===== config.mk =====
export PLATFORM = ihp-sg13g2
export DESIGN_NAME = ycbcr_rng_stream_ctrl
export DESIGN_NICKNAME = d
export VERILOG_FILES = /design/src/rtl/ycbcr_rng_pkg.sv /design/src/rtl/ycbcr_rng_stream_ctrl_nominal_rng.sv /design/src/rtl/ycbcr_rng_stream_ctrl.sv
export SDC_FILE = /design/constraint.sdc
export NUM_CORES = 1
export LEC_CHECK = 0
export BUFFER_PORTS_ARGS = -buffer_cell sg13g2_buf_2
export CORE_MARGIN = 22
export CORE_UTILIZATION = 55
export DETAILED_ROUTE_END_ITERATION = 12
export PLACE_DENSITY = 0.78
export SYNTH_ARGS = -nofsm -noshare
export SYNTH_HDL_FRONTEND = slang
export SYNTH_SLANG_ARGS = --single-unit

===== constraint.sdc =====
create_clock -name clk -period 5.35 [get_ports clk]
set_clock_uncertainty 0.2 [all_clocks]
set_input_delay 0.2675 -clock clk [delete_from_list [all_inputs] [get_ports clk]]
set_output_delay 0.2675 -clock clk [all_outputs]
set_load 0.01 [all_outputs]

===== src/rtl/ycbcr_rng_pkg.sv =====
// Shared definitions for the YCbCr nominal-range stream path: state encoding,
// converter constants and counter-width helpers.
package ycbcr_rng_pkg;

    typedef enum logic [0:0] {
        ST_IDLE   = 1'b0,
        ST_ACTIVE = 1'b1
    } state_t;

    localparam logic [7:0]  Y_MAX   = 8'd235;
    localparam logic [7:0]  C_MAX   = 8'd240;
    localparam logic [9:0]  Y_GAIN  = 10'd879;
    localparam logic [9:0]  C_GAIN  = 10'd900;
    localparam logic [17:0] RND_OFS = 18'd16896;

    function automatic int f_clog2(input int n);
        int r;
        int p;
        r = 0;
        p = 1;
        while (p < n) begin
            p = p * 2;
            r = r + 1;
        end
        return r;
    endfunction

    // A counter needs at least one bit even when it only ever holds zero.
    function automatic int f_cnt_width(input int n);
        if (n < 2) begin
            return 1;
        end else begin
            return f_clog2(n);
        end
    endfunction

endpackage


===== src/rtl/ycbcr_rng_stream_ctrl_nominal_rng.sv =====
// Combinational 3-channel full-range to nominal-range (Y 16..235, C 16..240)
// converter.
module ycbcr_nominal_rng
    import ycbcr_rng_pkg::*;
(
    input  logic [7:0] y,
    input  logic [7:0] cb,
    input  logic [7:0] cr,
    output logic [7:0] y_rng,
    output logic [7:0] cb_rng,
    output logic [7:0] cr_rng
);

    // Scale by gain/1024 with a +16.5 offset folded into RND_OFS, then clamp.
    function automatic logic [7:0] f_scale(input logic [7:0] v,
                                           input logic [9:0] gain,
                                           input logic [7:0] lim);
        logic [17:0] acc;
        logic [7:0]  q;
        acc = 18'(v) * 18'(gain) + RND_OFS;
        q   = 8'(acc >> 10);
        if (q > lim) begin
            return lim;
        end else begin
            return q;
        end
    endfunction

    // Per-channel conversion
    always_comb begin
        y_rng  = f_scale(y,  Y_GAIN, Y_MAX);
        cb_rng = f_scale(cb, C_GAIN, C_MAX);
        cr_rng = f_scale(cr, C_GAIN, C_MAX);
    end

endmodule


===== src/rtl/ycbcr_rng_stream_ctrl.sv =====
// Frame-aware stream controller: per-frame range/bypass selection, line and
// pixel tracking, one elastic output register and frame-length checking.
module ycbcr_rng_stream_ctrl
    import ycbcr_rng_pkg::*;
#(
    parameter int HSIZE = 1920,
    parameter int VSIZE = 1080
) (
    input  logic       clk,
    input  logic       rst_n,
    input  logic       i_rng_en,
    input  logic       i_valid,
    output logic       o_ready,
    input  logic       i_sof,
    input  logic [7:0] i_y,
    input  logic [7:0] i_cb,
    input  logic [7:0] i_cr,
    output logic       o_valid,
    input  logic       i_ready,
    output logic [7:0] o_y,
    output logic [7:0] o_cb,
    output logic [7:0] o_cr,
    output logic       o_sof,
    output logic       o_eol,
    output logic       o_eof,
    output logic       o_busy,
    output logic       o_len_err
);

    localparam int XW = f_cnt_width(HSIZE);
    localparam int YW = f_cnt_width(VSIZE);
    localparam logic [XW-1:0] X_LAST = XW'(HSIZE - 1);
    localparam logic [YW-1:0] Y_LAST = YW'(VSIZE - 1);

    state_t        state_r;
    state_t        state_s;
    logic [XW-1:0] xcnt_r;
    logic [YW-1:0] ycnt_r;
    logic          mode_r;
    logic          mode_s;
    logic          after_eof_r;
    logic          len_err_r;
    logic          accept_s;
    logic          line_end_s;
    logic          frame_end_s;
    logic          fwd_s;
    logic          start_s;
    logic          early_s;
    logic          late_s;
    logic          eol_s;
    logic          eof_s;
    logic [7:0]    y_rng_s;
    logic [7:0]    cb_rng_s;
    logic [7:0]    cr_rng_s;
    logic [7:0]    y_mux_s;
    logic [7:0]    cb_mux_s;
    logic [7:0]    cr_mux_s;
    logic          valid_r;
    logic [7:0]    out_y_r;
    logic [7:0]    out_cb_r;
    logic [7:0]    out_cr_r;
    logic          out_sof_r;
    logic          out_eol_r;
    logic          out_eof_r;

    ycbcr_nominal_rng u_rng (
        .y      (i_y),
        .cb     (i_cb),
        .cr     (i_cr),
        .y_rng  (y_rng_s),
        .cb_rng (cb_rng_s),
        .cr_rng (cr_rng_s)
    );

    assign o_ready     = ~valid_r | i_ready;
    assign accept_s    = i_valid & o_ready;
    assign line_end_s  = (xcnt_r == X_LAST);
    assign frame_end_s = line_end_s & (ycnt_r == Y_LAST);

    // State register
    always_ff @(posedge clk or negedge rst_n) begin
        if (!rst_n) begin
            state_r <= ST_IDLE;
        end else begin
            state_r <= state_s;
        end
    end

    // Next-state decode
    always_comb begin
        state_s = state_r;
        case (state_r)
            ST_IDLE: begin
                if (accept_s && i_sof) begin
                    state_s = ST_ACTIVE;
                end else begin
                    state_s = ST_IDLE;
                end
            end
            ST_ACTIVE: begin
                if (accept_s && !i_sof && frame_end_s) begin
                    state_s = ST_IDLE;
                end else begin
                    state_s = ST_ACTIVE;
                end
            end
            default: state_s = ST_IDLE;
        endcase
    end

    // Per-beat control decode: forward, frame start, markers and error causes
    always_comb begin
        fwd_s   = 1'b0;
        start_s = 1'b0;
        early_s = 1'b0;
        late_s  = 1'b0;
        eol_s   = 1'b0;
        eof_s   = 1'b0;
        case (state_r)
            ST_IDLE: begin
                if (accept_s && i_sof) begin
                    fwd_s   = 1'b1;
                    start_s = 1'b1;
                end else if (accept_s) begin
                    late_s = after_eof_r;
                end else begin
                    fwd_s = 1'b0;
                end
            end
            ST_ACTIVE: begin
                if (accept_s && i_sof) begin
                    fwd_s   = 1'b1;
                    start_s = 1'b1;
                    early_s = (xcnt_r != {XW{1'b0}}) | (ycnt_r != {YW{1'b0}});
                end else if (accept_s) begin
                    fwd_s = 1'b1;
                    eol_s = line_end_s;
                    eof_s = frame_end_s;
                end else begin
                    fwd_s = 1'b0;
                end
            end
            default: fwd_s = 1'b0;
        endcase
    end

    assign o_busy = (state_r == ST_ACTIVE);

    // The sof beat itself already uses the newly requested mode.
    assign mode_s   = start_s ? i_rng_en : mode_r;
    assign y_mux_s  = mode_s ? y_rng_s  : i_y;
    assign cb_mux_s = mode_s ? cb_rng_s : i_cb;
    assign cr_mux_s = mode_s ? cr_rng_s : i_cr;

    // Pixel/line counters hold the position of the next expected beat
    always_ff @(posedge clk or negedge rst_n) begin
        if (!rst_n) begin
            xcnt_r <= {XW{1'b0}};
            ycnt_r <= {YW{1'b0}};
        end else if (start_s) begin
            xcnt_r <= XW'(1);
            ycnt_r <= {YW{1'b0}};
        end else if (fwd_s && line_end_s) begin
            xcnt_r <= {XW{1'b0}};
            ycnt_r <= frame_end_s ? {YW{1'b0}} : ycnt_r + YW'(1);
        end else if (fwd_s) begin
            xcnt_r <= xcnt_r + XW'(1);
        end
    end

    // Frame mode latch, sticky length error and post-eof tracking
    always_ff @(posedge clk or negedge rst_n) begin
        if (!rst_n) begin
            mode_r      <= 1'b0;
            len_err_r   <= 1'b0;
            after_eof_r <= 1'b0;
        end else if (start_s) begin
            mode_r      <= i_rng_en;
            len_err_r   <= early_s;
            after_eof_r <= 1'b0;
        end else begin
            if (late_s) begin
                len_err_r <= 1'b1;
            end
            if (eof_s) begin
                after_eof_r <= 1'b1;
            end
        end
    end

    // Elastic output register: load on forward, drain on downstream accept
    always_ff @(posedge clk or negedge rst_n) begin
        if (!rst_n) begin
            valid_r   <= 1'b0;
            out_y_r   <= 8'd0;
            out_cb_r  <= 8'd0;
            out_cr_r  <= 8'd0;
            out_sof_r <= 1'b0;
            out_eol_r <= 1'b0;
            out_eof_r <= 1'b0;
        end else if (fwd_s) begin
            valid_r   <= 1'b1;
            out_y_r   <= y_mux_s;
            out_cb_r  <= cb_mux_s;
            out_cr_r  <= cr_mux_s;
            out_sof_r <= start_s;
            out_eol_r <= eol_s;
            out_eof_r <= eof_s;
        end else if (i_ready) begin
            valid_r <= 1'b0;
        end
    end

    assign o_valid   = valid_r;
    assign o_y       = out_y_r;
    assign o_cb      = out_cb_r;
    assign o_cr      = out_cr_r;
    assign o_sof     = out_sof_r;
    assign o_eol     = out_eol_r;
    assign o_eof     = out_eof_r;
    assign o_len_err = len_err_r;

endmodule


===== ihp-sg13g2_excerpts/config.mk =====
# Some lines of ihp-sg13g2/config.mk
# The design's config.mk overrides what is set with ?=.
export DONT_USE_CELLS += \
sg13g2_lgcp_1 \
sg13g2_sighold \
sg13g2_slgcp_1 \
sg13g2_dfrbp_2
export CORE_MARGIN ?= 17.5
export PLACE_DENSITY ?= 0.65
export MIN_ROUTING_LAYER    ?= Metal2
export MAX_ROUTING_LAYER    ?= Metal5

===== ihp-sg13g2_excerpts/tech.lef =====
# Some lines of ihp-sg13g2/lef/sg13g2_tech.lef
LAYER Metal2
  TYPE ROUTING ;
  DIRECTION VERTICAL ;
  PITCH 0.48 ;
  WIDTH 0.20 ;
END Metal2
LAYER Metal3
  TYPE ROUTING ;
  DIRECTION HORIZONTAL ;
  PITCH 0.42 ;
  WIDTH 0.20 ;
END Metal3
LAYER Metal4
  TYPE ROUTING ;
  DIRECTION VERTICAL ;
  PITCH 0.48 ;
  WIDTH 0.20 ;
END Metal4
LAYER Metal5
  TYPE ROUTING ;
  DIRECTION HORIZONTAL ;
  PITCH 0.42 ;
  WIDTH 0.20 ;
END Metal5
# Some lines of ihp-sg13g2/lef/sg13g2_stdcell.lef
SITE CoreSite
  CLASS CORE ;
  SIZE 0.48 BY 3.78 ;
END CoreSite

===== ihp-sg13g2_excerpts/setRC.tcl =====
# Some lines of ihp-sg13g2/setRC.tcl
# kohm/um and pF/um, for estimates until the routed wires are extracted.
set_layer_rc -layer Metal2 -resistance 2.53519E-03 -capacitance 1.69121E-04
set_layer_rc -layer Metal3 -resistance 1.54329E-03 -capacitance 1.82832E-04
set_layer_rc -layer Metal4 -resistance 6.31424E-04 -capacitance 1.66454E-04
set_layer_rc -layer Metal5 -resistance 6.84051E-04 -capacitance 8.57431E-05
set_wire_rc -signal -resistance 2.07259E-03 -capacitance 1.73072E-04
set_wire_rc -clock -resistance 2.48603E-03 -capacitance 1.44812E-04

===== ihp-sg13g2_excerpts/cells.lib =====
/* Parts of the Liberty data used for synthesis and timing (excerpt, values as in the source). It
   holds, for a selection of cell families, the type with the most instances after synthesis of run
   1. It also covers part of the worst setup path after synthesis of run 1. Delay tables are given
   for some arcs of that path, cut to the rows and columns near its slews and loads. Where several
   tables fit an arc's edges, the slowest sets its delay; tables that set no delay on this path are
   left out. The other tables are samples, cut to their first index points. Other cells, attributes
   and tables are omitted. */
/* ihp-sg13g2/lib/sg13g2_stdcell_typ_1p20V_25C.lib */
library (sg13g2_stdcell_typ_1p20V_25C) {
  delay_model : table_lookup;
  capacitive_load_unit (1,pf);
  leakage_power_unit : "1pW";
  time_unit : "1ns";
  voltage_unit : "1V";
  nom_temperature : 25;
  nom_voltage : 1.2;
  operating_conditions (sg13g2_stdcell_typ_1p20V_25C) {
    process : 1;
    temperature : 25;
    voltage : 1.2;
  }
  power_lut_template (POWER_7x7ds1) {
    variable_1 : input_transition_time;
    variable_2 : total_output_net_capacitance;
  }
  lu_table_template (TIMING_DELAY_7x7ds1) {
    variable_1 : input_net_transition;
    variable_2 : total_output_net_capacitance;
  }
  cell (sg13g2_a21oi_1) {
    area : 9.072;
    cell_leakage_power : 114.477;
    pin (Y) {
      direction : "output";
      function : "!((A1*A2)+B1)";
      max_capacitance : 0.3;
    }
    pin (A1) {
      direction : "input";
      capacitance : 0.00301392;
    }
    pin (A2) {
      direction : "input";
      capacitance : 0.00304949;
    }
    pin (B1) {
      direction : "input";
      capacitance : 0.00287829;
    }
  }
  cell (sg13g2_buf_1) {
    area : 7.2576;
    cell_leakage_power : 110.317;
    pin (X) {
      direction : "output";
      function : "A";
      max_capacitance : 0.3;
    }
    pin (A) {
      direction : "input";
      capacitance : 0.00226339;
    }
  }
  cell (sg13g2_nand2_1) {
    area : 7.2576;
    cell_leakage_power : 81.2456;
    pin (Y) {
      direction : "output";
      function : "!(A*B)";
      max_capacitance : 0.3;
    }
    pin (A) {
      direction : "input";
      capacitance : 0.00288593;
    }
    pin (B) {
      direction : "input";
      capacitance : 0.00297812;
    }
  }
  cell (sg13g2_nand2b_1) {
    area : 9.072;
    pin (Y) {
      direction : "output";
      function : "!(!A_N*B)";
      max_capacitance : 0.3;
      timing () {
        related_pin : "A_N";
        timing_sense : positive_unate;
        timing_type : combinational;
        cell_fall (TIMING_DELAY_7x7ds1) {
          index_1 ("0.0186, 0.0966");
          index_2 ("0.001, 0.0234, 0.039");
          values ( \
            "0.0626503, 0.158686, 0.222765", \
            "0.0948581, 0.191487, 0.25572" \
          );
        }
      }
    }
    pin (A_N) {
      direction : "input";
      capacitance : 0.00224218;
    }
    pin (B) {
      direction : "input";
      capacitance : 0.00302537;
    }
  }
  cell (sg13g2_nor2_1) {
    area : 7.2576;
    cell_leakage_power : 82.9235;
    pin (Y) {
      direction : "output";
      function : "!(A+B)";
      max_capacitance : 0.3;
    }
    pin (A) {
      direction : "input";
      capacitance : 0.00304068;
    }
    pin (B) {
      direction : "input";
      capacitance : 0.00291906;
    }
  }
  cell (sg13g2_nor2_2) {
    area : 10.8864;
    pin (Y) {
      direction : "output";
      function : "!(A+B)";
      max_capacitance : 0.3;
      timing () {
        related_pin : "B";
        timing_sense : negative_unate;
        timing_type : combinational;
        cell_rise (TIMING_DELAY_7x7ds1) {
          index_1 ("0.0186, 0.0966");
          index_2 ("0.001, 0.0234");
          values ( \
            "0.0310609, 0.0993172", \
            "0.0515849, 0.133242" \
          );
        }
      }
    }
    pin (A) {
      direction : "input";
      capacitance : 0.00580332;
    }
    pin (B) {
      direction : "input";
      capacitance : 0.00560432;
    }
  }
  cell (sg13g2_o21ai_1) {
    area : 9.072;
    cell_leakage_power : 126.64;
    pin (Y) {
      direction : "output";
      function : "!((A1+A2)*B1)";
      max_capacitance : 0.3;
      timing () {
        related_pin : "A1";
        timing_sense : negative_unate;
        timing_type : combinational;
        cell_rise (TIMING_DELAY_7x7ds1) {
          index_1 ("0.0186, 0.0966");
          index_2 ("0.001, 0.0234");
          values ( \
            "0.0668415, 0.223627", \
            "0.0953483, 0.256032" \
          );
        }
      }
      internal_power () {
        related_pin : "B1";
        rise_power (POWER_7x7ds1) {
          index_1 ("0.0186, 0.0966, 0.174");
          index_2 ("0.001, 0.0234, 0.039");
          values ( \
            "0.00172614, 0.00224959, 0.00224182", \
            "0.00156982, 0.00200902, 0.00204874", \
            "0.00172095, 0.00186158, 0.00200056" \
          );
        }
      }
    }
    pin (A1) {
      direction : "input";
      capacitance : 0.00337155;
    }
    pin (A2) {
      direction : "input";
      capacitance : 0.0033406;
    }
    pin (B1) {
      direction : "input";
      capacitance : 0.00320963;
    }
  }
  cell (sg13g2_or2_2) {
    area : 10.8864;
    pin (X) {
      direction : "output";
      function : "(A+B)";
      max_capacitance : 0.6;
      timing () {
        related_pin : "A";
        timing_sense : positive_unate;
        timing_type : combinational;
        cell_rise (TIMING_DELAY_7x7ds1) {
          index_1 ("0.0186, 0.0966, 0.174");
          index_2 ("0.001, 0.0468, 0.078");
          values ( \
            "0.0665774, 0.138187, 0.181841", \
            "0.108122, 0.1805, 0.224137", \
            "0.136502, 0.211023, 0.254588" \
          );
        }
      }
    }
    pin (A) {
      direction : "input";
      capacitance : 0.00245609;
    }
    pin (B) {
      direction : "input";
      capacitance : 0.00228363;
    }
  }
  cell (sg13g2_xnor2_1) {
    area : 14.5152;
    pin (Y) {
      direction : "output";
      function : "!(A^B)";
      max_capacitance : 0.3;
      timing () {
        related_pin : "B";
        timing_sense : positive_unate;
        timing_type : combinational;
        when : "A";
        cell_rise (TIMING_DELAY_7x7ds1) {
          index_1 ("0.0186, 0.0966, 0.174");
          index_2 ("0.001, 0.0234, 0.039");
          values ( \
            "0.0680719, 0.134896, 0.177704", \
            "0.100331, 0.168662, 0.211868", \
            "0.121679, 0.190904, 0.234317" \
          );
        }
      }
      timing () {
        related_pin : "B";
        timing_sense : non_unate;
        timing_type : combinational;
        cell_rise (TIMING_DELAY_7x7ds1) {
          index_1 ("0.0186, 0.0966, 0.174");
          index_2 ("0.001, 0.0234");
          values ( \
            "0.04714, 0.18021", \
            "0.0754391, 0.216223", \
            "0.0931871, 0.250497" \
          );
        }
      }
    }
    pin (A) {
      direction : "input";
      capacitance : 0.00562179;
    }
    pin (B) {
      direction : "input";
      capacitance : 0.00508831;
    }
  }
}

Yosys cells after proc, flatten, opt, wreduce, memory -nomap -nowiden --
Cells that the tools add are included.
Word-level totals: word-level logic and storage cells 80, bits in registers 54, output and inout bits 31, bits of input ports 30
Cells by class: multipliers 3, bitwise gates (word level) 6, equality and inequality tests 2, $lt $le $gt $ge 3, add/sub/neg operators 5, muxes and demuxes 36, reductions and logical operators 12
Operator list (count):
- 11-bit two-way mux | 6
- 18-bit by 15-bit adder with 18-bit output, second input constant | 3
- 8-bit two-way mux | 6
- 8-bit by 8-bit multiplier with 16-bit output, second input constant | 2
- 8-bit greater-than comparator, second input constant | 3
- 11-bit by 1-bit adder with 11-bit output, second input constant | 2
- 11-bit equality test, second input constant | 2
- 1-bit two-way mux | 22
- 11-bit nonzero test | 2
- 8-bit by 10-bit multiplier with 18-bit output, second input constant | 1
- 2-bit nonzero test | 4
- 1-bit logical AND | 4
- 1-bit one-hot mux with 2 select lines | 2
- 3-bit nonzero test | 1
- 1-bit AND | 2
- 1-bit inverter | 2
- 1-bit OR | 2
- 1-bit logical NOT | 1

Depth between registers and ports, before layout --
Gate-level depths: netlist of run 1.
word-level depth 9, mapped depth 17, depth with buffers taken out 12

Modules after synthesis --
Synthesis of run 1 repeated with hierarchy kept, for this count alone.
Second synthesis, totals: cell total of the unflattened synthesis 1016, area total of the unflattened synthesis 12741.3 um^2
Modules (own cells, without submodules):
- ycbcr_nominal_rng | times used 1, cells each 772, area each 7811.6 um^2, sequential area each 0.0 um^2
- ycbcr_rng_stream_ctrl | times used 1, cells each 244, area each 4929.7 um^2, sequential area each 2645.4 um^2

Least setup slack after synthesis of run 1 --
No wires, ideal clock.
path type input to register, from input port i_y[0], to register out_y_r[5], in the netlist o_y[5], arrival 2.056 ns, required time 5.022 ns, path buffers 2, setup time 0.128 ns, stages on the path 14, path slack 2.966 ns, cell sequence buf_2 > nand2b_1 > xnor2_1 > xnor2_1 > xor2_1 > a21oi_2 > nor2_2 > xnor2_1 > o21ai_1 > a221oi_1 > buf_2 > or2_2 > mux2_1 > o21ai_1
Between the ends: word-level cells in the longest chain between the ends 5
Ends and longest elaborated chain:
- from (decl) | line ycbcr_rng_stream_ctrl.sv:15 | input logic [7:0] i_y,
- 8-bit by 10-bit multiplier with 18-bit output (*) | line ycbcr_rng_stream_ctrl_nominal_rng.sv:20 | acc = 18'(v) * 18'(gain) + RND_OFS;
- 18-bit by 15-bit adder with 18-bit output (*) | line ycbcr_rng_stream_ctrl_nominal_rng.sv:20
- 8-bit greater-than comparator | line ycbcr_rng_stream_ctrl_nominal_rng.sv:22 | if (q > lim) begin
- 8-bit two-way mux (*) | line ycbcr_rng_stream_ctrl_nominal_rng.sv:22
- 8-bit two-way mux (*) | line ycbcr_rng_stream_ctrl.sv:151 | assign y_mux_s = mode_s ? y_rng_s : i_y;
- to (signal assigned) | line ycbcr_rng_stream_ctrl.sv:203 | out_y_r <= y_mux_s;
- to (decl) | line ycbcr_rng_stream_ctrl.sv:59 | logic [7:0] out_y_r;
Mark *: on every way between the ends. The rest lies on a longest branch, timed or not. A chain may end at the register's enable or synchronous reset.

Final worst setup path of run 1 --
from input port i_y[5], to register out_y_r[5], in the netlist o_y[5]
Between the ends: word-level cells in the longest chain between the ends 5
Ends and longest elaborated chain (line):
- 8-bit by 10-bit multiplier with 18-bit output | ycbcr_rng_stream_ctrl_nominal_rng.sv:20
- 18-bit by 15-bit adder with 18-bit output | ycbcr_rng_stream_ctrl_nominal_rng.sv:20
- 8-bit greater-than comparator | ycbcr_rng_stream_ctrl_nominal_rng.sv:22
- 8-bit two-way mux | ycbcr_rng_stream_ctrl_nominal_rng.sv:22
- 8-bit two-way mux (*) | ycbcr_rng_stream_ctrl.sv:151
Marks and branches as above.

Use of the excerpt's cells after synthesis of run 1 --
Instances and area:
- nor2_1 | count 125, area of all instances 907.2 um^2
- o21ai_1 | count 116, area of all instances 1052.4 um^2
- nand2_1 | count 104, area of all instances 754.8 um^2
- a21oi_1 | count 97, area of all instances 880.0 um^2
- buf_1 | count 76, area of all instances 551.6 um^2
- xnor2_1 | count 57, area of all instances 827.4 um^2
- nand2b_1 | count 27, area of all instances 244.9 um^2
- nor2_2 | count 1, area of all instances 10.9 um^2
- or2_2 | count 1, area of all instances 10.9 um^2
- types not in the excerpt (26) | count 486, area of all instances 7409.0 um^2
- total | count 1090, area of all instances 12649.0 um^2

Cell delays on the worst setup path before layout of run 1 --
No wires, ideal clock.
Start of the path: path type input to register, arrival at the input port 0.2675 ns
Arc by arc:
- buf_2 | timing arc A to X, transitions fall to fall, input transition 0.0000 ns, load capacitance 0.0304 pF, cell delay 0.0917 ns
- nand2b_1 | timing arc A_N to Y, transitions fall to fall, input transition 0.0579 ns, load capacitance 0.0135 pF, cell delay 0.1326 ns
- xnor2_1 | timing arc B to Y, transitions fall to rise, input transition 0.0907 ns, load capacitance 0.0109 pF, cell delay 0.1354 ns
- xnor2_1 | timing arc B to Y, transitions rise to rise, input transition 0.1268 ns, load capacitance 0.0171 pF, cell delay 0.1883 ns
- xor2_1 | timing arc A to X, transitions rise to rise, input transition 0.1785 ns, load capacitance 0.0203 pF, cell delay 0.2488 ns
- a21oi_2 | timing arc A1 to Y, transitions rise to fall, input transition 0.2015 ns, load capacitance 0.0084 pF, cell delay 0.1071 ns
- nor2_2 | timing arc B to Y, transitions fall to rise, input transition 0.0738 ns, load capacitance 0.0224 pF, cell delay 0.1199 ns
- xnor2_1 | timing arc B to Y, transitions rise to rise, input transition 0.1143 ns, load capacitance 0.0035 pF, cell delay 0.1130 ns
- o21ai_1 | timing arc A2 to Y, transitions rise to fall, input transition 0.0747 ns, load capacitance 0.0082 pF, cell delay 0.0893 ns
- a221oi_1 | timing arc B1 to Y, transitions fall to rise, input transition 0.0686 ns, load capacitance 0.0027 pF, cell delay 0.1276 ns
- buf_2 | timing arc A to X, transitions rise to rise, input transition 0.1040 ns, load capacitance 0.0137 pF, cell delay 0.1157 ns
- or2_2 | timing arc A to X, transitions rise to rise, input transition 0.0428 ns, load capacitance 0.0086 pF, cell delay 0.0913 ns
- mux2_1 | timing arc S to X, transitions rise to fall, input transition 0.0330 ns, load capacitance 0.0033 pF, cell delay 0.1515 ns
- o21ai_1 | timing arc A1 to Y, transitions fall to rise, input transition 0.0363 ns, load capacitance 0.0014 pF, cell delay 0.0762 ns
At the end point: arrival 2.0560 ns, required time 5.0223 ns, path slack 2.9663 ns

==> flow_summary.ini, run 1 <==
[outcome]
status = finished clean

[clock_tree]
cts_hold_buf = 0
cts_buffers = 9
clock_sinks = 54
cts_setup_buffers = 0
clk_latency_ns = 0.17
cts_tree = built
path_clk_slew_ns = 0.03
cts_buffer_depth = 2
cts-root-buf = buf_8
cts_resized = 0
htreeDepth = 3

[global_route]
overflow = 0
gr-usage-all-layers = 0.0947
grt_pass1_wl_mm = 45.1
antenna_found_initial = 0
grt_max_degree = 9
grt_pass1_vias = 7413

[floorplanning]
n_tap_cell = 0
num_rows = 39
dieArea_sq_mm = 0.0383
start_util = 0.568
die_h_um = 196
core_area_sq_mm = 0.0223
io_pins = 61
fp.dieW_um = 196

[sta]
hold_ws_ns = 0.0645
finalSetupViolations = 0
maxSlewHeadroom = 0.844
slew_viol_final = 0
fin_crit_ns = 2.95
hold_viol_final = 0
max_slew.worst_pin.slew_ns = 0.390
fmax_mhz = 339
rsz0062_at_grt = no
tns_ns = 0
post-route-period-util = 0.552
fanout_violations = 0

[layout]
area_delta_synth_final_pct = 5.38
fin_nets = 1190
fillers = 1269
drive_gt1_frac = 0.0647
antenna_cells = 0

[routing]
via_count = 7856
viasPerCell = 6.77
drt-initial-drc-count = 675
routedWlPerCell_um = 24.0
metal2_length_mm = 14.4
metal4WireLength_mm = 1.73
drc = 0
metal3_length_mm = 11.6
routed_wl_mm = 27.8
drtAntennaViolNets = 0
drtPass1Iterations = 5

[yosys]
seq_area_frac_synth = 0.209
ys.flop_type = dfrbpq_1
synth_area_sq_mm = 0.0126
avgSynthCellArea_sq_um = 11.6
yosysWarnings = 1
ys_types = 35
syn_inst = 1090
yosysTopAreaCell = dfrbpq_1
synth.net_count = 1120
ys_ff_latch = 54
yosys-top-cells-area = dfrbpq_1 21%, o21ai_1 8.3%, nor2_1 7.2%
synth_top_cell_area_share = 0.209

[power]
p_per_area_mw_per_mm2 = 108
p_leak_nw = 615
p_comb_frac = 0.381
pwr-share-seq = 0.469
irDropWorstVdd_mv = 3.81
clockPowerShare = 0.150
switching_power_mw = 0.443
p_int_mw = 0.993
total_power_mw = 1.44
netSwitchingFraction = 0.308

[worst_setup_path]
cp_max_fo = 8
startpoint_type = input port
end_kind = flop
worstPathArrival_ns = 2.80
worstSetupPathType = input port to flop
cp.required_ns = 5.20
reg2reg_depth = 9

[place]
hpwl_mm = 22.7
gp_congestion = 0.528
portBuffers = 60

[min_path]
hold_depth = 2
hp-class = input port to flop

[run]
timing.max_cap.violations = 0
-- flip-flops by register name, indices dropped and copies added, names as in the netlist, 8 cells and up --
register and cells:
xcnt_r 11, o_cb 8, o_y 8, o_cr 8, ycnt_r 11
-- worst paths after layout --
kind | from | end | slack [ns]
worst min register to register | o_cr[3]$_DFFE_PN0P_ | o_cr[3]$_DFFE_PN0P_ | 0.09
worst min-delay path | i_sof | o_eol$_DFFE_PN0P_ | 0.06
worst max register to register | o_valid$_DFFE_PN0P_ | o_y[4]$_DFFE_PN0P_ | 3.34
min in group asynchronous | rst_n | ycnt_r[10]$_DFFE_PN0P_ | 0.11
worst max-delay path | i_y[5] | o_y[5]$_DFFE_PN0P_ | 2.40
max in group asynchronous | rst_n | o_y[0]$_DFFE_PN0P_ | 4.13
-- metrics by stage --
stage | setup slack (ns) | utilization | cells | instance area (sq um)
3_3_place_gp | 2.39 | 0.588 | 1149 | 13100
5_1_grt | 2.18 | 0.598 | 1160 | 13300
4_1_cts | 2.43 | 0.598 | 1160 | 13300
2_1_floorplan | 2.97 | - | 1090 | 12700
6_report | 2.40 | 0.598 | 1160 | 13300
3_5_place_dp | 2.24 | 0.588 | 1149 | 13100
-- logic make-up after synthesis --
logic type | after synthesis | share of synthesized area
buffers and inverters | 134 | 0.0785
DFF | 54 | 0.209
AOI/OAI and AO/OA | 301 | 0.242
xor gates and xnor gates | 83 | 0.0952
muxes | 24 | 0.0344
and+or+nand+nor | 494 | 0.341
-- layer usage --
layer   GRT usage  share of wire
Metal5          0         0.0023
Metal2      0.251           0.52
Metal3      0.139           0.42
Metal4    0.00208          0.062
-- power groups by stage --
stage | Clock [mW] | Combinational (mW) | Sequential [mW]
finish | 0.216 | 0.548 | 0.673
detailed placement | 0 | 0.542 | 0.679
CTS | 0.220 | 0.544 | 0.674
global placement | 0 | 0.533 | 0.677
floorplan | 0 | 0.381 | 0.683
global route | 0.235 | 0.603 | 0.680
-- layout make-up --
| type | instances | area [sq um] | area share |
|---|---|---|---|
| Multi-Input combinational cell | 902 | 9010 | 0.676 |
| Sequential cell | 54 | 2650 | 0.198 |
| Timing Repair Buffer | 160 | 1270 | 0.0953 |
| Clock buffer | 9 | 212 | 0.0159 |
| Clock inverter | 2 | 10.9 | 0.000817 |
| Inverter | 33 | 180 | 0.0135 |
-- cells in the mapped netlist (26+ instances only) --
library cell  number
a21oi_1           97
inv_1             33
dfrbpq_1          54
buf_1             76
nor3_1            36
nand3_1           50
and2_1            33
a221oi_1          33
nor2b_1           35
xnor2_1           57
xor2_1            26
a21o_1            27
nor2_1           125
nand2b_1          27
nand2_1          104
o21ai_1          116
a22oi_1           27
-- worst max-delay path: stages --
cell,delay (ns)
buf_2,0.07
buf_1,0.16
buf_1,0.18
buf_1,0.19
buf_1,0.17
buf_1,0.16
nand3_1,0.18
mux2_1,0.21
and2_1,0.11
a21oi_1,0.11
a221oi_1,0.13
o21ai_1,0.07
o21ai_1,0.10
a221oi_1,0.28
or2_2,0.18
mux2_1,0.16
o21ai_1,0.08
-- cell usage in the layout, fill, tap and decap left out, types with 24 or more instances in the layout --
master      n
and2_1     33
nor3_1     36
dfrbpq_1   54
xnor2_1    57
a21o_1     27
buf_1     100
nor2_1    125
nand2b_1   27
nand3_1    50
buf_2      60
inv_1      35
nor2b_1    35
mux2_1     24
a21oi_1    97
a221oi_1   33
xor2_1     26
a22oi_1    27
nand2_1   104
o21ai_1   116
Note: power is estimated with default switching activity, not from simulation.
==> run 2: changes to the inputs <==
- PLACE_DENSITY: 0.78 -> 0.81
- clock period: 5.35 -> 2.5 ns (I/O delays scaled with it)
==> flow_summary.ini, run 2 (synthesis results as in run 1) <==
[routing]
via_count = 8111
drt-initial-drc-count = 733
metal2_length_mm = 14.2
routed_wl_mm = 28.3
metal4WireLength_mm = 1.96
drc = 0
viasPerCell = 6.64
metal3_length_mm = 12.0
drtAntennaViolNets = 0
routedWlPerCell_um = 23.1
top_layer = Metal5
drtPass1Iterations = 5

[sta]
fmax_mhz = 424
rsz0062_at_grt = no
fanout_violations = 0
post-route-period-util = 0.944
max_slew.worst_pin.slew_ns = 0.392
finalSetupViolations = 0
hold_viol_final = 0
maxSlewHeadroom = 0.844
fin_crit_ns = 2.36
slew_viol_final = 0

[layout]
area_delta_synth_final_pct = 9.74
antenna_cells = 0
fin_cells = 1221
multi_input_area_sq_mm = 0.00901
fillers = 1248
register_area_sq_mm = 0.00265
mostFrequentLayoutCells = 137 x buf_1, 125 x nor2_1, 116 x o21ai_1, 104 x nand2_1, 97 x a21oi_1
reg.largest.list = xcnt_r x11, ycnt_r x11
layout_commonest_cell = buf_1
drive_gt1_frac = 0.0770
fin_nets = 1251

[place]
hpwl_mm = 23.0
portBuffers = 60
dp.cells = 1199
gp_congestion = 0.535

[clock_tree]
cts-root-buf = buf_8
cts_tree = built
htreeDepth = 3
cts_buffer_depth = 2
cts_buffers = 9
path_clk_slew_ns = 0.03
clock_sinks = 54
clk_latency_ns = 0.17

[floorplanning]
n_tap_cell = 0
dieArea_sq_mm = 0.0383
die_h_um = 196
core_area_sq_mm = 0.0223
io_pins = 61
start_util = 0.568
num_rows = 39
fp.dieW_um = 196

[global_route]
grt_pass1_vias = 7602
antenna_found_initial = 0
grt_pass1_wl_mm = 45.8
grt_max_degree = 9
overflow = 0
gr-usage-all-layers = 0.0962

[power]
p_leak_nw = 588
clockPowerShare = 0.148
netSwitchingFraction = 0.309
total_power_mw = 3.13
p_per_area_mw_per_mm2 = 225
p_comb_frac = 0.393
irDropWorstVdd_mv = 4.35
p_int_mw = 2.16
pwr-share-seq = 0.460
switching_power_mw = 0.966

[run]
timing.max_cap.violations = 0

[worst_setup_path]
end_kind = flop
worstPathArrival_ns = 2.21
cp_max_fo = 7
worstSetupPathType = input port to flop
cp.required_ns = 2.35
startpoint_type = input port

[outcome]
status = finished clean

[min_path]
hp-class = input port to flop
## run 2: final timing paths
kind | from | end | slack, ns | cells after the start
hold / removal | i_cb[1] | o_cb[1]$_DFFE_PN0P_ | 0.03 | 3
hold reg to reg | o_cr[0]$_DFFE_PN0P_ | o_cr[0]$_DFFE_PN0P_ | 0.09 | 2
setup / recovery | i_y[3] | o_y[5]$_DFFE_PN0P_ | 0.14 | 14
setup reg to reg | o_valid$_DFFE_PN0P_ | ycnt_r[4]$_DFFE_PN0P_ | 0.51 | 10
max in group asynchronous | rst_n | o_cr[0]$_DFFE_PN0P_ | 1.04 | 5
min in group asynchronous | rst_n | ycnt_r[2]$_DFFE_PN0P_ | 0.28 | 2
## run 2: worst max-delay path, cell delays in order
cell and delay [ns]:
buf_2 0.09, nand2b_1 0.15, xnor2_1 0.17, xnor2_1 0.24, xor2_1 0.16, buf_2 0.13, a21oi_2 0.08, nor2_2 0.15
xnor2_1 0.13, o21ai_1 0.10, a221oi_1 0.26, or2_2 0.17, mux2_1 0.16, o21ai_1 0.08
## run 2: per-stage QoR
step | area, sq um | TNS [ns] | hold WS (ns) | worst slack [ns] | util
CTS | 13800 | 0 | 0.00916 | 0.152 | 0.620
finish | 13900 | 0 | 0.0265 | 0.141 | 0.623
floorplan | 12700 | 0 | 0.00653 | 0.259 | -
global route | 13900 | 0 | 0.0447 | 0.00286 | 0.623
detailed placement | 13500 | -0.0587 | 0.0755 | -0.0305 | 0.607
global placement | 13500 | 0 | 0.0724 | 0.0183 | 0.607
## run 2: power groups by stage
stage	sequential, mW	combinational [mW]	clock, mW
floorplan	1.46	0.814	0
global placement	1.44	1.17	0
detailed placement	1.45	1.20	0
CTS	1.44	1.21	0.468
global route	1.45	1.35	0.498
finish	1.44	1.23	0.461
## run 2: cell type report
cell class,count,share of cell area
Clock buffer,9,0.0153
Clock inverter,2,0.000784
Inverter,33,0.0129
Multi-Input combinational cell,902,0.649
Sequential cell,54,0.191
Timing Repair Buffer,221,0.131
## run 2: metal layers
layer   track usage  vias up
Metal1            -     4094
Metal2        0.252     3671
Metal3        0.143      339
Metal4      0.00312        7
Metal5            0        -
## run 2: timing repair
| item | in CTS | in global routing |
|---|---|---|
| setup buffers | 0 | 6 |
| endpoints found under the hold margin | 5 | 0 |
| gates resized for setup | 0 | 2 |
| hold buffers | 5 | 0 |
| endpoints found under the setup margin | 0 | 4 |
==> run 3: changes to the inputs <==
- BUFFER_PORTS_ARGS: -buffer_cell sg13g2_buf_2 -> default
- DONT_BUFFER_PORTS: default -> 1
- PLACE_DENSITY: 0.81 -> 0.78
- SLEW_MARGIN: default -> 25
==> flow_summary.ini, run 3 (synthesis results as in run 1) <==
[sta]
fmax_mhz = 444
fanout_violations = 0
rsz0062_at_grt = no
hold_ws_ns = -0.00845
hold_viol_final = 1
maxSlewHeadroom = 0.844
post-route-period-util = 0.901
slew_viol_final = 0
max_slew.worst_pin.slew_ns = 0.391
finalSetupViolations = 0
tns_ns = 0
fin_crit_ns = 2.25

[worst_setup_path]
cp_top_family = buffers and inverters
cp_cell_sequence = dlygate4sd3_1 -> nand2b_1 -> and2_1 -> nand2_1 -> and2_1 -> a21oi_1 -> inv_1 -> buf_1 -> nand3_1 -> nor2_1 -> a221oi_1 -> a21oi_1 -> a21o_1
startpoint_type = input port
worst-path-buf-inv = 3
worstPathArrival_ns = 2.12
end_kind = flop
slowest_stage = dlygate4sd3_1
cp_max_fo = 8
cp.required_ns = 2.36
worstSetupPathType = input port to flop
slowest_delay_ns = 0.34

[clock_tree]
cts_buffers = 9
cts_tree = built
htreeDepth = 3
path_clk_slew_ns = 0.03
cts-root-buf = buf_8
cts_resized = 0
clk_latency_ns = 0.18
clock_sinks = 54
cts_buffer_depth = 2

[power]
irDropWorstVdd_mv = 4.14
p_per_area_mw_per_mm2 = 229
p_leak_nw = 636
total_power_mw = 2.92

[routing]
drtAntennaViolNets = 0
via_count = 7507
routedWlPerCell_um = 25.8
drt-initial-drc-count = 613
drc = 0
viasPerCell = 7.04
drtPass1Iterations = 4
routed_wl_mm = 27.5

[layout]
area_delta_synth_final_pct = 0.817
fin_cells = 1067
antenna_cells = 0
drive_gt1_frac = 0.0178
mostFrequentLayoutCells = 125 x nor2_1, 116 x o21ai_1, 104 x nand2_1, 97 x a21oi_1, 57 x xnor2_1
layout_commonest_cell = nor2_1
fillers = 1344
reg.largest.list = xcnt_r x11, ycnt_r x11
design_area_sq_mm = 0.0128
fin_nets = 1097

[floorplanning]
io_pins = 61
fp.dieW_um = 196
start_util = 0.568
core_area_sq_mm = 0.0223
die_h_um = 196
n_tap_cell = 0
dieArea_sq_mm = 0.0383
num_rows = 39

[min_path]
hp-class = input port to flop

[global_route]
antenna_found_initial = 0
gr-usage-all-layers = 0.0920
grt_pass1_wl_mm = 43.4
grt_pass1_vias = 7006
grt_max_degree = 56
overflow = 0

[run]
timing.max_cap.violations = 0

[place]
portBuffers = 0
dp.cells = 1023
placed_area_sq_mm = 0.0121
gp_congestion = 0.519
hpwl_mm = 20.3

[outcome]
status = complete, but fails checks
violations = negative hold slack
-- run 3: cell types whose count changed in the layout (fill, tap and decap cells not counted), sizes merged --
cell	previous run	this run
dlygate4sd3	5	22
buf	225	54
-- run 3: per-layer routing --
metal	vias to the layer above	routed length (um)	share of wire	global-route usage
Metal1	3785	-	-	-
Metal2	3435	14200	0.51	0.239
Metal3	285	11700	0.43	0.137
Metal4	2	1670	0.060	0.00473
Metal5	-	0	0	0
-- run 3: layout make-up --
cell class	instances	area [sq um]	share of cell area
inverter	33	180	0.0141
clock buffer	9	212	0.0166
multi-input combinational	902	9010	0.707
clock inverter	2	10.9	0.000854
timing repair buffer	67	693	0.0543
sequential	54	2650	0.207
-- run 3: timing repair --
item / in CTS / in global routing
setup buffers: 0 / 1
endpoints found under the hold margin: 75 / 0
setup endpoints to repair: 0 / 1
hold buffers: 22 / 0
-- run 3: worst paths after layout --
| check | startpoint | endpoint | slack [ns] | cells past startpoint |
|---|---|---|---|---|
| max | i_ready | o_y[1]$_DFFE_PN0P_ | 0.25 | 13 |
| min | i_y[3] | o_y[6]$_DFFE_PN0P_ | -0.008 | 3 |
| max reg2reg | o_valid$_DFFE_PN0P_ | o_y[1]$_DFFE_PN0P_ | 0.36 | 12 |
| min reg2reg | after_eof_r$_DFFE_PN0P_ | after_eof_r$_DFFE_PN0P_ | 0.11 | 2 |
| max in group asynchronous | rst_n | o_cr[5]$_DFFE_PN0P_ | 1.06 | 5 |
| min in group asynchronous | rst_n | ycnt_r[4]$_DFFE_PN0P_ | 0.49 | 3 |
-- run 3: report_power, final --
group	internal, mW	total, mW	switching [mW]
logic	0.416	0.959	0.543
registers	1.38	1.50	0.121
clock network	0.267	0.466	0.198
total	2.06	2.92	0.862
-- run 3: through the flow --
stage | util | setup WS [ns] | hold slack, ns
after detailed placement | 0.542 | 0.0343 | 0.0153
final | 0.572 | 0.247 | -0.00845
after global placement | 0.542 | 0.114 | 0.0150
after floorplan | - | 0.259 | 0.00653
after global routing | 0.572 | 0.0447 | 0.0203
after CTS | 0.568 | 0.207 | 0.00609
-- run 3: worst min-delay path: cells and delay by family --
kind | cells | cell delay, ns
AND/OR/NAND/NOR | 1 | 0.03
AO/OA/AOI/OAI | 2 | 0.17
